**src/rtl/writeback_arbiter.sv**
```systemverilog
// Register-file write-port arbiter: fixed-priority ALU writeback merged with a
// FIFO-buffered long-latency result stream, plus a pending-write scoreboard.
module writeback_arbiter #(
    parameter int DEPTH        = 2,
    parameter int STARVE_LIMIT = 4
) (
    input  logic        clk,
    input  logic        reset,
    input  logic        AluWrite,
    input  logic [4:0]  AluReg,
    input  logic [31:0] AluData,
    input  logic        LongValid,
    input  logic [4:0]  LongReg,
    input  logic [31:0] LongData,
    output logic        LongReady,
    input  logic        IssueValid,
    input  logic [4:0]  IssueReg,
    input  logic [4:0]  ReadRegister1,
    input  logic [4:0]  ReadRegister2,
    output logic        Busy1,
    output logic        Busy2,
    output logic        DrainReq,
    output logic        RegWrite,
    output logic [4:0]  WriteRegister,
    output logic [31:0] WriteData
);
    localparam int PTR_W = (DEPTH > 1) ? $clog2(DEPTH) : 1;
    localparam int CNT_W = $clog2(DEPTH + 1);
    localparam int STV_W = $clog2(STARVE_LIMIT + 1);

    logic [4:0]       reg_mem  [DEPTH];
    logic [31:0]      data_mem [DEPTH];
    logic [PTR_W-1:0] wr_ptr_reg, wr_ptr_next;
    logic [PTR_W-1:0] rd_ptr_reg, rd_ptr_next;
    logic [CNT_W-1:0] count_reg, count_next;
    logic [STV_W-1:0] starve_reg, starve_next;
    logic [31:0]      pending_reg, pending_next;
    logic             reg_write_reg, reg_write_next;
    logic [4:0]       write_register_reg, write_register_next;
    logic [31:0]      write_data_reg, write_data_next;

    logic        alu_hit, fifo_empty, push, pop, clear_valid, set_valid;
    logic [4:0]  head_reg;
    logic [31:0] head_data;

    assign alu_hit    = AluWrite && (AluReg != 5'd0);
    assign fifo_empty = (count_reg == '0);
    // Readiness depends only on the registered count: a pop never frees a slot
    // for a push on the same edge.
    assign LongReady  = !reset && (count_reg < CNT_W'(DEPTH));
    assign push       = LongValid && LongReady;
    assign pop        = !alu_hit && !fifo_empty;
    assign head_reg   = reg_mem[rd_ptr_reg];
    assign head_data  = data_mem[rd_ptr_reg];
    assign clear_valid = pop && (head_reg != 5'd0);
    assign set_valid   = IssueValid && (IssueReg != 5'd0);

    assign Busy1         = pending_reg[ReadRegister1];
    assign Busy2         = pending_reg[ReadRegister2];
    assign DrainReq      = (starve_reg == STV_W'(STARVE_LIMIT));
    assign RegWrite      = reg_write_reg;
    assign WriteRegister = write_register_reg;
    assign WriteData     = write_data_reg;

    // Scoreboard bits: set beats clear on the same edge; bit 0 never pends.
    assign pending_next[0] = 1'b0;
    generate
        for (genvar gi = 1; gi < 32; gi++) begin : g_pending
            assign pending_next[gi] = (set_valid && (IssueReg == 5'(gi))) ||
                                      (pending_reg[gi] && !(clear_valid && (head_reg == 5'(gi))));
        end
    endgenerate

    always_comb begin
        wr_ptr_next         = wr_ptr_reg;
        rd_ptr_next         = rd_ptr_reg;
        count_next          = count_reg;
        starve_next         = starve_reg;
        reg_write_next      = 1'b0;
        write_register_next = 5'd0;
        write_data_next     = 32'd0;

        if (push)
            wr_ptr_next = (wr_ptr_reg == PTR_W'(DEPTH - 1)) ? '0 : wr_ptr_reg + 1'b1;
        if (pop)
            rd_ptr_next = (rd_ptr_reg == PTR_W'(DEPTH - 1)) ? '0 : rd_ptr_reg + 1'b1;

        case ({push, pop})
            2'b10:   count_next = count_reg + 1'b1;
            2'b01:   count_next = count_reg - 1'b1;
            default: count_next = count_reg;
        endcase

        if (fifo_empty || pop)
            starve_next = '0;
        else if (starve_reg < STV_W'(STARVE_LIMIT))
            starve_next = starve_reg + 1'b1;

        if (alu_hit) begin
            reg_write_next      = 1'b1;
            write_register_next = AluReg;
            write_data_next     = AluData;
        end else if (pop) begin
            // A long result aimed at r0 is consumed without a write.
            reg_write_next      = (head_reg != 5'd0);
            write_register_next = head_reg;
            write_data_next     = head_data;
        end
    end

    always_ff @(posedge clk) begin
        if (push) begin
            reg_mem[wr_ptr_reg]  <= LongReg;
            data_mem[wr_ptr_reg] <= LongData;
        end
    end

    always_ff @(posedge clk) begin
        if (reset) begin
            wr_ptr_reg         <= '0;
            rd_ptr_reg         <= '0;
            count_reg          <= '0;
            starve_reg         <= '0;
            pending_reg        <= '0;
            reg_write_reg      <= 1'b0;
            write_register_reg <= 5'd0;
            write_data_reg     <= 32'd0;
        end else begin
            wr_ptr_reg         <= wr_ptr_next;
            rd_ptr_reg         <= rd_ptr_next;
            count_reg          <= count_next;
            starve_reg         <= starve_next;
            pending_reg        <= pending_next;
            reg_write_reg      <= reg_write_next;
            write_register_reg <= write_register_next;
            write_data_reg     <= write_data_next;
        end
    end
endmodule
```
**config.mk**
```make
export PLATFORM = asap7
export DESIGN_NAME = writeback_arbiter
export DESIGN_NICKNAME = d
export VERILOG_FILES = /design/src/rtl/writeback_arbiter.sv
export SDC_FILE = /design/constraint.sdc
export NUM_CORES = 1
export LEC_CHECK = 0
export BUFFER_PORTS_ARGS = -buffer_cell BUFx2_ASAP7_75t_R
export CAP_MARGIN = 10
export CORE_UTILIZATION = 50
export CORNER = BC
export CTS_CLUSTER_SIZE = 8
export DETAILED_ROUTE_END_ITERATION = 8
export GPL_ROUTABILITY_DRIVEN = 0
export GPL_TIMING_DRIVEN = 1
export PLACE_DENSITY = 0.75
export SLEW_MARGIN = 20
export SYNTH_ARGS = -nofsm -noshare
export SYNTH_HDL_FRONTEND = slang
export SYNTH_SLANG_ARGS = --single-unit
```
**constraint.sdc**
```tcl
# times in ps, capacitances in fF
create_clock -name clk -period 400 [get_ports clk]
set_input_delay 80 -clock clk [delete_from_list [all_inputs] [get_ports clk]]
set_output_delay 80 -clock clk [all_outputs]
set_load 0.5 [all_outputs]
```
-- Word-level counts from Yosys, hierarchy flattened
Memory sizes are Yosys's and may differ from the RTL's. A register that Yosys moved wholly into a read port is not among the register bits.
Cells that the tools add are included.
- register bits: 77
- bits in latches: 0
- memory bits (writable): 74
- ROM bits: 0
- input port bits: 94
- word-level logic and storage cells: 275
- memories kept: 2
- add/sub/neg operators: 5
- multipliers: 0
- div/mod/pow operators: 0
- order comparisons: 4
- eq/ne operators: 65
- shift operators: 0
- muxes and demuxes: 19
- bitwise gates (word level): 0
- reduce and logical (&&, ||, !) cells: 171
- memory list (name ; words ; width ; rd ports ; clocked after Yosys merged registers in ; wr ports ; line ; text):
    data_mem ; 2 ; 32 ; 1 ; 1 ; 1 ; 32 ; logic [31:0] data_mem [DEPTH];
    reg_mem ; 2 ; 5 ; 1 ; 1 ; 1 ; 31 ; logic [4:0] reg_mem [DEPTH];
- operators with widths (operator ; number):
    $eq 5x5->1 const B ; 32
    $logic_and 1x1->1 ; 99
    $eq 5x4->1 const B ; 16
    $mux 32 ; 2
    $eq 5x3->1 const B ; 8
    $logic_not 1->1 ; 34
    $logic_or 1x1->1 ; 32
    $eq 5x2->1 const B ; 4
    $reduce_bool 5->1 ; 3
    $lt 5x6->1 const B ; 2
    $mux 1 ; 12
    $bmux 1 s5 ; 2
    $eq 5x1->1 const B ; 2
    $mux 5 ; 2
    $pmux 2 s2 ; 1
    $add 3x1->3 const B ; 1
    $eq 3x3->1 const B ; 1
    $lt 3x3->1 const B ; 1
    $add 1x1->1 const B ; 2
    $add 2x1->2 const B ; 1
    $eq 2x1->1 const B ; 1
    $eq 2x2->1 const B ; 1
    $logic_not 2->1 ; 1
    $lt 2x2->1 const B ; 1
    other kinds (3) ; 3

-- Logic depth before layout (Yosys ltp)
Gate-level depths: netlist of run 1.
- word-level depth: 9
- mapped depth: 7

-- Worst setup path before layout of run 1
No wires, ideal clock.
- path type: input to output
- start: input ReadRegister1[0]
- end: output Busy1
- arrival time: 200.5 ps
- data required time: 320.0 ps
- path slack: 119.5 ps
- stages: 6
- buffers on the path: 1
- cells stage by stage: BUFx2 -> NOR2x1 -> OA211x2 -> AO21x1 -> OR5x1 -> AND4x1
- longest elaborated chain between the ends: 2
- RTL lines (element ; line ; text):
    start, declared ; 18 ; input logic [4:0] ReadRegister1,
    $bmux 1 s5 ; 58 ; assign Busy1 = pending_reg[ReadRegister1];
    $mux 1 (not written as such) ; 58 ;
    end, declared ; 20 ; output logic Busy1,
No other way between the ends. The select of a mux whose other input is x is not followed.

-- Worst setup path in the final report of run 1
- start: input ReadRegister1[1]
- end: output Busy1
The elaborated chain is that of the path after synthesis.

==> results of run 1 <==
report_power, final:
part,switching [uW],internal [uW],leakage [uW],total [uW]
Clock,257,358,0.00551,615
Combinational,197,205,0.0424,401
Sequential,87.0,744,0.0240,831
Total,541,1310,0.0719,1850
logic make-up (layout without fill, tap and decap cells):
kind of cell / Yosys count / count (layout)
AND/OR/NAND/NOR: 286 / 286
buffers and inverters: 133 / 256
AO/OA/AOI/OAI: 224 / 224
flip-flops: 151 / 151
XOR/XNOR: 5 / 5
worst register-to-register path: stages, from the launching register on:
cell and delay [ps]:
DFFHQNx1 41, BUFx3 46, AND2x2 45, AO21x1 24
AOI211x1 44, AND4x1 36, AOI211x1 9
final cells by class:
type                       count  share of cell area (%)
clock inverter                10                    1.67
clock buffer                  21                    3.99
multi-input combinational    515                    42.4
sequential                   151                    37.3
timing repair buffer         142                    8.96
inverter                      83                    3.10
tap                          104                    2.57
synth_stat cells (all sizes together), types with 3 or more instances:
master,count,area share (%)
NOR2,93,8.0
AO222,4,0.68
AND2,24,2.1
XNOR2,4,0.63
OR5,3,0.34
OA211,20,2.3
BUF,50,4.4
OR3,4,0.34
AOI211,7,1.2
AO32,40,4.6
OR4,10,1.0
AND3,27,2.4
DFFHQN,151,43
OR2,3,0.26
AO21,117,10
OAI21,4,0.46
AND4,11,1.1
OA21,5,0.50
INV,83,3.6
AOI21,25,2.9
NAND2,110,9.5
routing by layer:
metal	GRT usage, %	up-vias	share of wire, %
M7	0	-	0
M6	0	0	0
M5	3.49	0	5.0
M4	3.97	96	10
M3	17.9	409	47
M2	20.4	3751	38
M1	-	2926	-
worst paths after layout:
kind / slack, ps / end / start / depth (start not counted)
worst max-delay path: 76 / Busy1 / ReadRegister1[1] / 7
worst max register to register: 151 / pending_reg[7] / flop / 6
worst min register to register: 40 / pending_reg[10] / pending_reg[10] / 1
worst min-delay path: 28 / WriteData[14] / AluData[14] / 2
per-stage QoR:
| step | std cells | util (%) |
|---|---|---|
| final | 1026 | 59.0 |
| after global routing | 1026 | 59.0 |
| after CTS | 1026 | 59.0 |
| after detailed placement | 995 | 55.6 |
| after global placement | 995 | 55.6 |
| after floorplan | 799 | - |
cells in the final DEF (no fill, tap or decap), types with 3 or more instances in the layout:
master / synthesis / layout
CKINVDCx5p33: 0 / 3
NAND2x1: 109 / 109
AO21x1: 117 / 117
DFFHQNx1: 151 / 151
OR2x2: 3 / 3
AND3x1: 25 / 25
XNOR2x2: 4 / 4
OR3x1: 4 / 4
OR5x1: 3 / 3
AO32x1: 40 / 40
AO222x2: 4 / 4
OA21x2: 5 / 5
BUFx10: 0 / 16
OR4x1: 10 / 10
NOR2x1: 93 / 93
BUFx2: 30 / 135
OAI21x1: 4 / 4
OA211x2: 20 / 20
AOI21x1: 25 / 25
AND4x1: 10 / 10
AND2x2: 24 / 24
INVx1: 82 / 81
BUFx3: 8 / 5
AOI211x1: 7 / 7
==> impl_metrics.toml, run 1 <==
[die]
initial_core_util_pct = 51.0
rows = 52
io_pins = 136
die_y_um = 16.3
die_area_um2 = 266
fp.dieW_um = 16.3
placeableCoreArea_um2 = 200

[worst_setup_path]
path_cells = "BUFx2, NOR2x1, AO21x1, AO222x2, OR4x1, AND4x1, BUFx2"
crit_buf_inv = 2
end_kind = "output port"
crit_path_max_incr_delay_ps = 41
path_max_fanout = 29
critPathLaunchType = "input pin"
arrival_ps = 244
crit_top_cell = "BUFx2"
path_delay_family = "simple AND/OR/NAND/NOR gates"
required_ps = 320
slowest_stage = "BUFx2"
crit_type = "in -> out"

[synth]
yosys.area_share.simple_pct = 25.3
synthFlopType = "DFFHQNx1"
synth-compound-area-share_pct = 22.9
synth_comb_area_leader = "simple AND/OR/NAND/NOR gates"
async_flop_share_pct = 0
synth-xor-area-share_pct = 0.785
synth_fa_ha_area_share_pct = 0
synthCells = 799
ys_types = 34
synth_area_per_cell_um2 = 0.128
syn_nets = 893
yosys_warnings = 1
ys_seq_area_share_pct = 43.1
ys_ff_latch = 151
netlist_area_um2 = 102

[layout]
antennaDiodeCount = 0
final_layout_size_suffix_gt1_share_pct = 26.2
syn_to_final_growth_pct = 15.5
fill_cells = 1026
largest_reg_flops = 64
nets = 1004
multi_input_area_um2 = 50.0
seq_area_um2 = 44.0
final_cell_area_um2 = 118

[power]
power.leakage_uw = 0.0719
powerDensity_nw_per_um2 = 15600
irDropWorstVdd_uv = 5080
power.total_uw = 1850

[route]
drcViolationCount = 0
drt-initial-drc-count = 180
post_drt_wl_per_cell_um = 1.95
vias = 7182
vias_per_cell = 7.00
wl_m2_um = 760
first_pass_iters = 4
routed-wl-m4_um = 206
totalWireLength_um = 2000
antenna_left = 0
dr_wl_m3_um = 934

[timing]
fin_skew_ps = 4.03
timing_hold_violations_final = 0
drv_slew = 0
slew_headroom_pct = 54.9
worst_pin_slew_ps = 144
setup_ws_ps = 75.6
fin_setup_tns_ps = 0
hold_slack_ps = 28.1
final-setup-viol-count = 0
fin_crit_ps = 324
period_share_pct = 81.1
rsz0062_at_grt = "no"
fmax_mhz = 3080

[clock_network]
cts_buffers = 17
clk-insertion-delay-late_ps = 62
cts_root_buffer = "BUFx4"
clk_path_buf_depth = 2
path_clk_slew_ps = 15
h-tree-depth = 4
cts_tree = "done"
cts_repair_resize_count = 0
cts.sinks = 151
ctsHoldBuffers = 0
post-cts-setup-buffers = 0

[flow_run]
maxCapViolCount = 0

[hold_path]
hold_class = "in -> reg"

[placed_design]
hpwl_um = 1440
placed_area_um2 = 111
preCtsSetupSlack_ps = 78.9
port_buffers = 135

[global_route]
grt-ovfl-total = 0
grt_pass1_wl_um = 3210
grt_util_all_layers_pct = 9.31
grt_max_degree = 60
first_global_vias = 6865

[run_status]
status = "finished clean"
No activity file was read; power rests on OpenSTA's default activity.
==> run 2, diff against run 1 <==
==> constraint.sdc (replaced) <==
# times in ps, capacitances in fF
create_clock -name clk -period 305 [get_ports clk]
set_input_delay 61 -clock clk [delete_from_list [all_inputs] [get_ports clk]]
set_output_delay 61 -clock clk [all_outputs]
set_load 0.5 [all_outputs]
==> run 2 against run 1 <==
  * Via count is 0.89% higher
  * Global-route usage fell by 0.069 points
  * Clock-buffer cell count unchanged
  * Highest routed layer unchanged
==> impl_metrics.toml, run 2 (same netlist as run 1, synthesis figures left out) <==
[power]
power.leakage_uw = 0.0726
irDropWorstVdd_uv = 7750
powerDensity_nw_per_um2 = 20200
power.total_uw = 2400

[clock_network]
path_clk_slew_ps = 16
clk_path_buf_depth = 2
clk-insertion-delay-late_ps = 63
cts_root_buffer = "BUFx4"
cts.sinks = 151
cts_repair_resize_count = 0
post-cts-setup-buffers = 0
cts_tree = "done"
ctsHoldBuffers = 0
h-tree-depth = 4
cts_buffers = 17

[layout]
final_cell_area_um2 = 119
fill_cells = 1039
antennaDiodeCount = 0
nets = 1012
largest_reg_flops = 64
mostFrequentLayoutCell = "DFFHQNx1"
layout_common_cells = "DFFHQNx1, BUFx2, AO21x1, NAND2x1, NOR2x1"
final_layout_size_suffix_gt1_share_pct = 27.0
fin_cells = 1035
syn_to_final_growth_pct = 16.3

[die]
io_pins = 136
rows = 52
die_y_um = 16.3
initial_core_util_pct = 51.0
die_area_um2 = 266
fp.dieW_um = 16.3
placeableCoreArea_um2 = 200

[timing]
final-setup-viol-count = 0
period_share_pct = 93.1
slew_headroom_pct = 67.5
fin_setup_tns_ps = 0
fin_crit_ps = 284
fmax_mhz = 3520
timing_hold_violations_final = 0
rsz0062_at_grt = "no"
fin_skew_ps = 5.27
worst_pin_slew_ps = 104
drv_slew = 0

[route]
drcViolationCount = 0
antenna_left = 0
vias_per_cell = 7.00
totalWireLength_um = 2000
drt-initial-drc-count = 200
post_drt_wl_per_cell_um = 1.94
vias = 7246
first_pass_iters = 4

[worst_setup_path]
path_cells = "NOR2x1, AO21x1, AO222x2, OR4x1, AND4x1, BUFx2"
path_delay_family = "simple AND/OR/NAND/NOR gates"
path_max_fanout = 3
crit_type = "reg -> out"
end_kind = "output port"
r2r_slack_ps = 91
crit_buf_inv = 1
required_ps = 244
slowest_stage = "DFFHQNx1"
arrival_ps = 223
crit_path_max_incr_delay_ps = 49
critPathLaunchType = "flop"

[global_route]
grt-ovfl-total = 0
top_usage_layer = "M2"
first_global_vias = 6782
grt_max_degree = 33
use_m2_pct = 19.9
use_m3_pct = 18.1
grt_util_all_layers_pct = 9.24
grt_pass1_wl_um = 3160
gr-usage-m4_pct = 4.26

[placed_design]
hpwl_um = 1460
port_buffers = 135
place_inst = 1003
placed_area_um2 = 112

[run_status]
status = "finished clean"

[hold_path]
hold_class = "in -> reg"

[flow_run]
maxCapViolCount = 0
## run 2: cell types whose count changed in the layout (fill, tap and decap cells not counted), sizes merged
cell | before | now
BUF | 163 | 171
INV | 89 | 90
## run 2: per-stage QoR
step / setup slack [ps] / util (%) / hold slack (ps)
after floorplan: 62.5 / - / 39.1
after global placement: 31.6 / 56.1 / 40.5
after detailed placement: 31.0 / 56.1 / 40.3
after CTS: 21.2 / 59.3 / 7.62
after global routing: 16.1 / 59.3 / 5.44
final: 20.9 / 59.3 / 8.59
## run 2: power by group
group          total (uW)  switching, uW  leakage, uW  internal [uW]
registers            1090            116       0.0240            976
clock network         783            341      0.00527            443
logic                 527            257       0.0433            270
total                2400            714       0.0726           1690
## run 2: area by class of cell
class / count / area (um2) / share of cell area [%]
multi-input combinational: 515 / 50.0 / 42.1
sequential: 151 / 44.0 / 37.1
timing repair buffer: 150 / 11.5 / 9.68
clock buffer: 21 / 4.48 / 3.77
inverter: 83 / 3.66 / 3.08
tap: 104 / 3.03 / 2.55
clock inverter: 11 / 2.04 / 1.72
## run 2: path summary, 6_finish.rpt
| kind | from | endpoint | cells past startpoint |
|---|---|---|---|
| max | pending_reg[9] | Busy2 | 6 |
| min | AluData[22] | WriteData[22] | 2 |
| max reg2reg | flop | pending_reg[17] | 6 |
| min reg2reg | pending_reg[11] | pending_reg[11] | 1 |
## run 2: routing by layer
metal | part of all wire, % | wire length (um)
M7 | 0 | 0
M6 | 0 | 0
M5 | 4.2 | 85
M4 | 11 | 211
M3 | 47 | 941
M2 | 38 | 764
==> run 3, diff against run 2 <==
--- a/config.mk
+++ b/config.mk
@@ -7,6 +7,7 @@
 export LEC_CHECK = 0
 export BUFFER_PORTS_ARGS = -buffer_cell BUFx2_ASAP7_75t_R
 export CAP_MARGIN = 10
+export CORE_ASPECT_RATIO = 0.8
 export CORE_UTILIZATION = 50
 export CORNER = BC
 export CTS_CLUSTER_SIZE = 8
==> run 3 against run 2 <==
  * Core utilization decreased by 0.56 points
  * Clock-buffer cell count increased by 5
  * Non-clock buffer count decreased by 3
  * First-iteration DRC count decreased by 31%
  * Highest routed layer unchanged
  * Die area increased by 0.13%
==> impl_metrics.toml, run 3 (same netlist as run 1, synthesis figures left out) <==
[timing]
slew_headroom_pct = 70.1
worst_pin_slew_ps = 95.5
fin_setup_tns_ps = 0
rsz0062_at_grt = "no"
drv_slew = 0
final-setup-viol-count = 0
fmax_mhz = 3500
timing_hold_violations_final = 0
fin_skew_ps = 6.39
period_share_pct = 93.6
fin_crit_ps = 285

[die]
placeableCoreArea_um2 = 202
die_area_um2 = 266
fp.dieW_um = 18.0
io_pins = 136
rows = 47
initial_core_util_pct = 50.5
die_y_um = 14.8

[global_route]
grt_pass1_wl_um = 3280
grt-ovfl-total = 0
first_global_vias = 6899
grt_max_degree = 37
grt_util_all_layers_pct = 9.73

[hold_path]
hold_class = "in -> reg"

[worst_setup_path]
r2r-end = "pending_reg[7]"
critPathLaunchType = "flop"
end_kind = "output port"
crit_type = "reg -> out"
arrival_ps = 224
required_ps = 244
r2r_cells = 6
path_max_fanout = 3
r2r_slack_ps = 91
crit_path_end = "Busy1"
startpoint = "pending_reg[12]"

[route]
wl_m2_um = 798
vias_per_cell = 7.13
dr_wl_m3_um = 979
totalWireLength_um = 2100
drt-initial-drc-count = 138
post_drt_wl_per_cell_um = 2.06
vias = 7286
drcViolationCount = 0
antenna_left = 0
first_pass_iters = 3
routed-wl-m4_um = 241

[flow_run]
maxCapViolCount = 0

[clock_network]
post-cts-setup-buffers = 0
clk-insertion-delay-late_ps = 65
cts_tree = "done"
clk_path_buf_depth = 2
h-tree-depth = 4
path_clk_slew_ps = 14
cts.sinks = 151
ctsHoldBuffers = 0
cts_repair_resize_count = 0
cts_root_buffer = "BUFx4"
cts_buffers = 17

[layout]
layout_common_cells = "DFFHQNx1, BUFx2, AO21x1, NAND2x1, NOR2x1"
largest_reg_flops = 64
syn_to_final_growth_pct = 16.3
antennaDiodeCount = 0
fin_util_pct = 58.8
mostFrequentLayoutCell = "DFFHQNx1"
final_layout_size_suffix_gt1_share_pct = 26.7
nets = 1009

[placed_design]
port_buffers = 135
hpwl_um = 1500

[power]
power.leakage_uw = 0.0738
irDropWorstVdd_uv = 7180
powerDensity_nw_per_um2 = 21500

[run_status]
status = "finished clean"
## run 3: layout make-up
| cell class | instances | area, um2 |
|---|---|---|
| Clock buffer | 26 | 6.30 |
| Sequential cell | 151 | 44.0 |
| Timing Repair Buffer | 147 | 11.2 |
| Clock inverter | 6 | 0.831 |
| Multi-Input combinational cell | 515 | 50.0 |
| Tap cell | 94 | 2.74 |
| Fill cell | 1071 | 83.3 |
| Inverter | 83 | 3.66 |
## run 3: power by group
group / leakage (uW) / internal, uW / switching (uW) / total, uW
Combinational: 0.0432 / 269 / 260 / 528
Sequential: 0.0240 / 976 / 116 / 1090
Clock: 0.00667 / 606 / 327 / 933
## run 3: how the worst min path moves through the flow
stage | start | endpoint | slack, ps | cells after the start
after global routing | AluData[17] | WriteData[17] | 4 | 2
after floorplan | pending_reg[10] | pending_reg[10] | 39 | 1
after detailed placement | pending_reg[11] | pending_reg[11] | 40 | 1
final | AluData[13] | WriteData[13] | 7 | 2
after CTS | AluData[16] | WriteData[16] | 8 | 2
after global placement | pending_reg[11] | pending_reg[11] | 40 | 1
## run 3: metrics by stage
step / std cells / total power (uW) / area [um2] / setup WS (ps) / hold WS [ps]
after floorplan: 799 / 1550 / 102 / 62.5 / 39.1
after global placement: 990 / 1640 / 112 / 25.4 / 40.5
after detailed placement: 990 / 1640 / 112 / 24.9 / 40.3
after CTS: 1022 / 2560 / 119 / 20.3 / 8.30
after global routing: 1022 / 2610 / 119 / 12.9 / 4.48
final: 1022 / 2550 / 119 / 19.7 / 7.49
## run 3: routing by layer
layer  vias up  track usage (%)  part of all wire (%)
M7           -                0                     0
M6           0                0                     0
M5           0             2.90                   4.0
M4          96             4.43                    11
M3         467             18.7                    47
M2        3786             21.6                    38
M1        2937                -                     -
## run 3: worst max-delay path, stage by stage (launching register included)
cell,delay [ps]
DFFHQNx1,49
NOR2x1,13
AO21x1,17
AO222x2,31
OR4x1,26
AND4x1,12
BUFx2,13
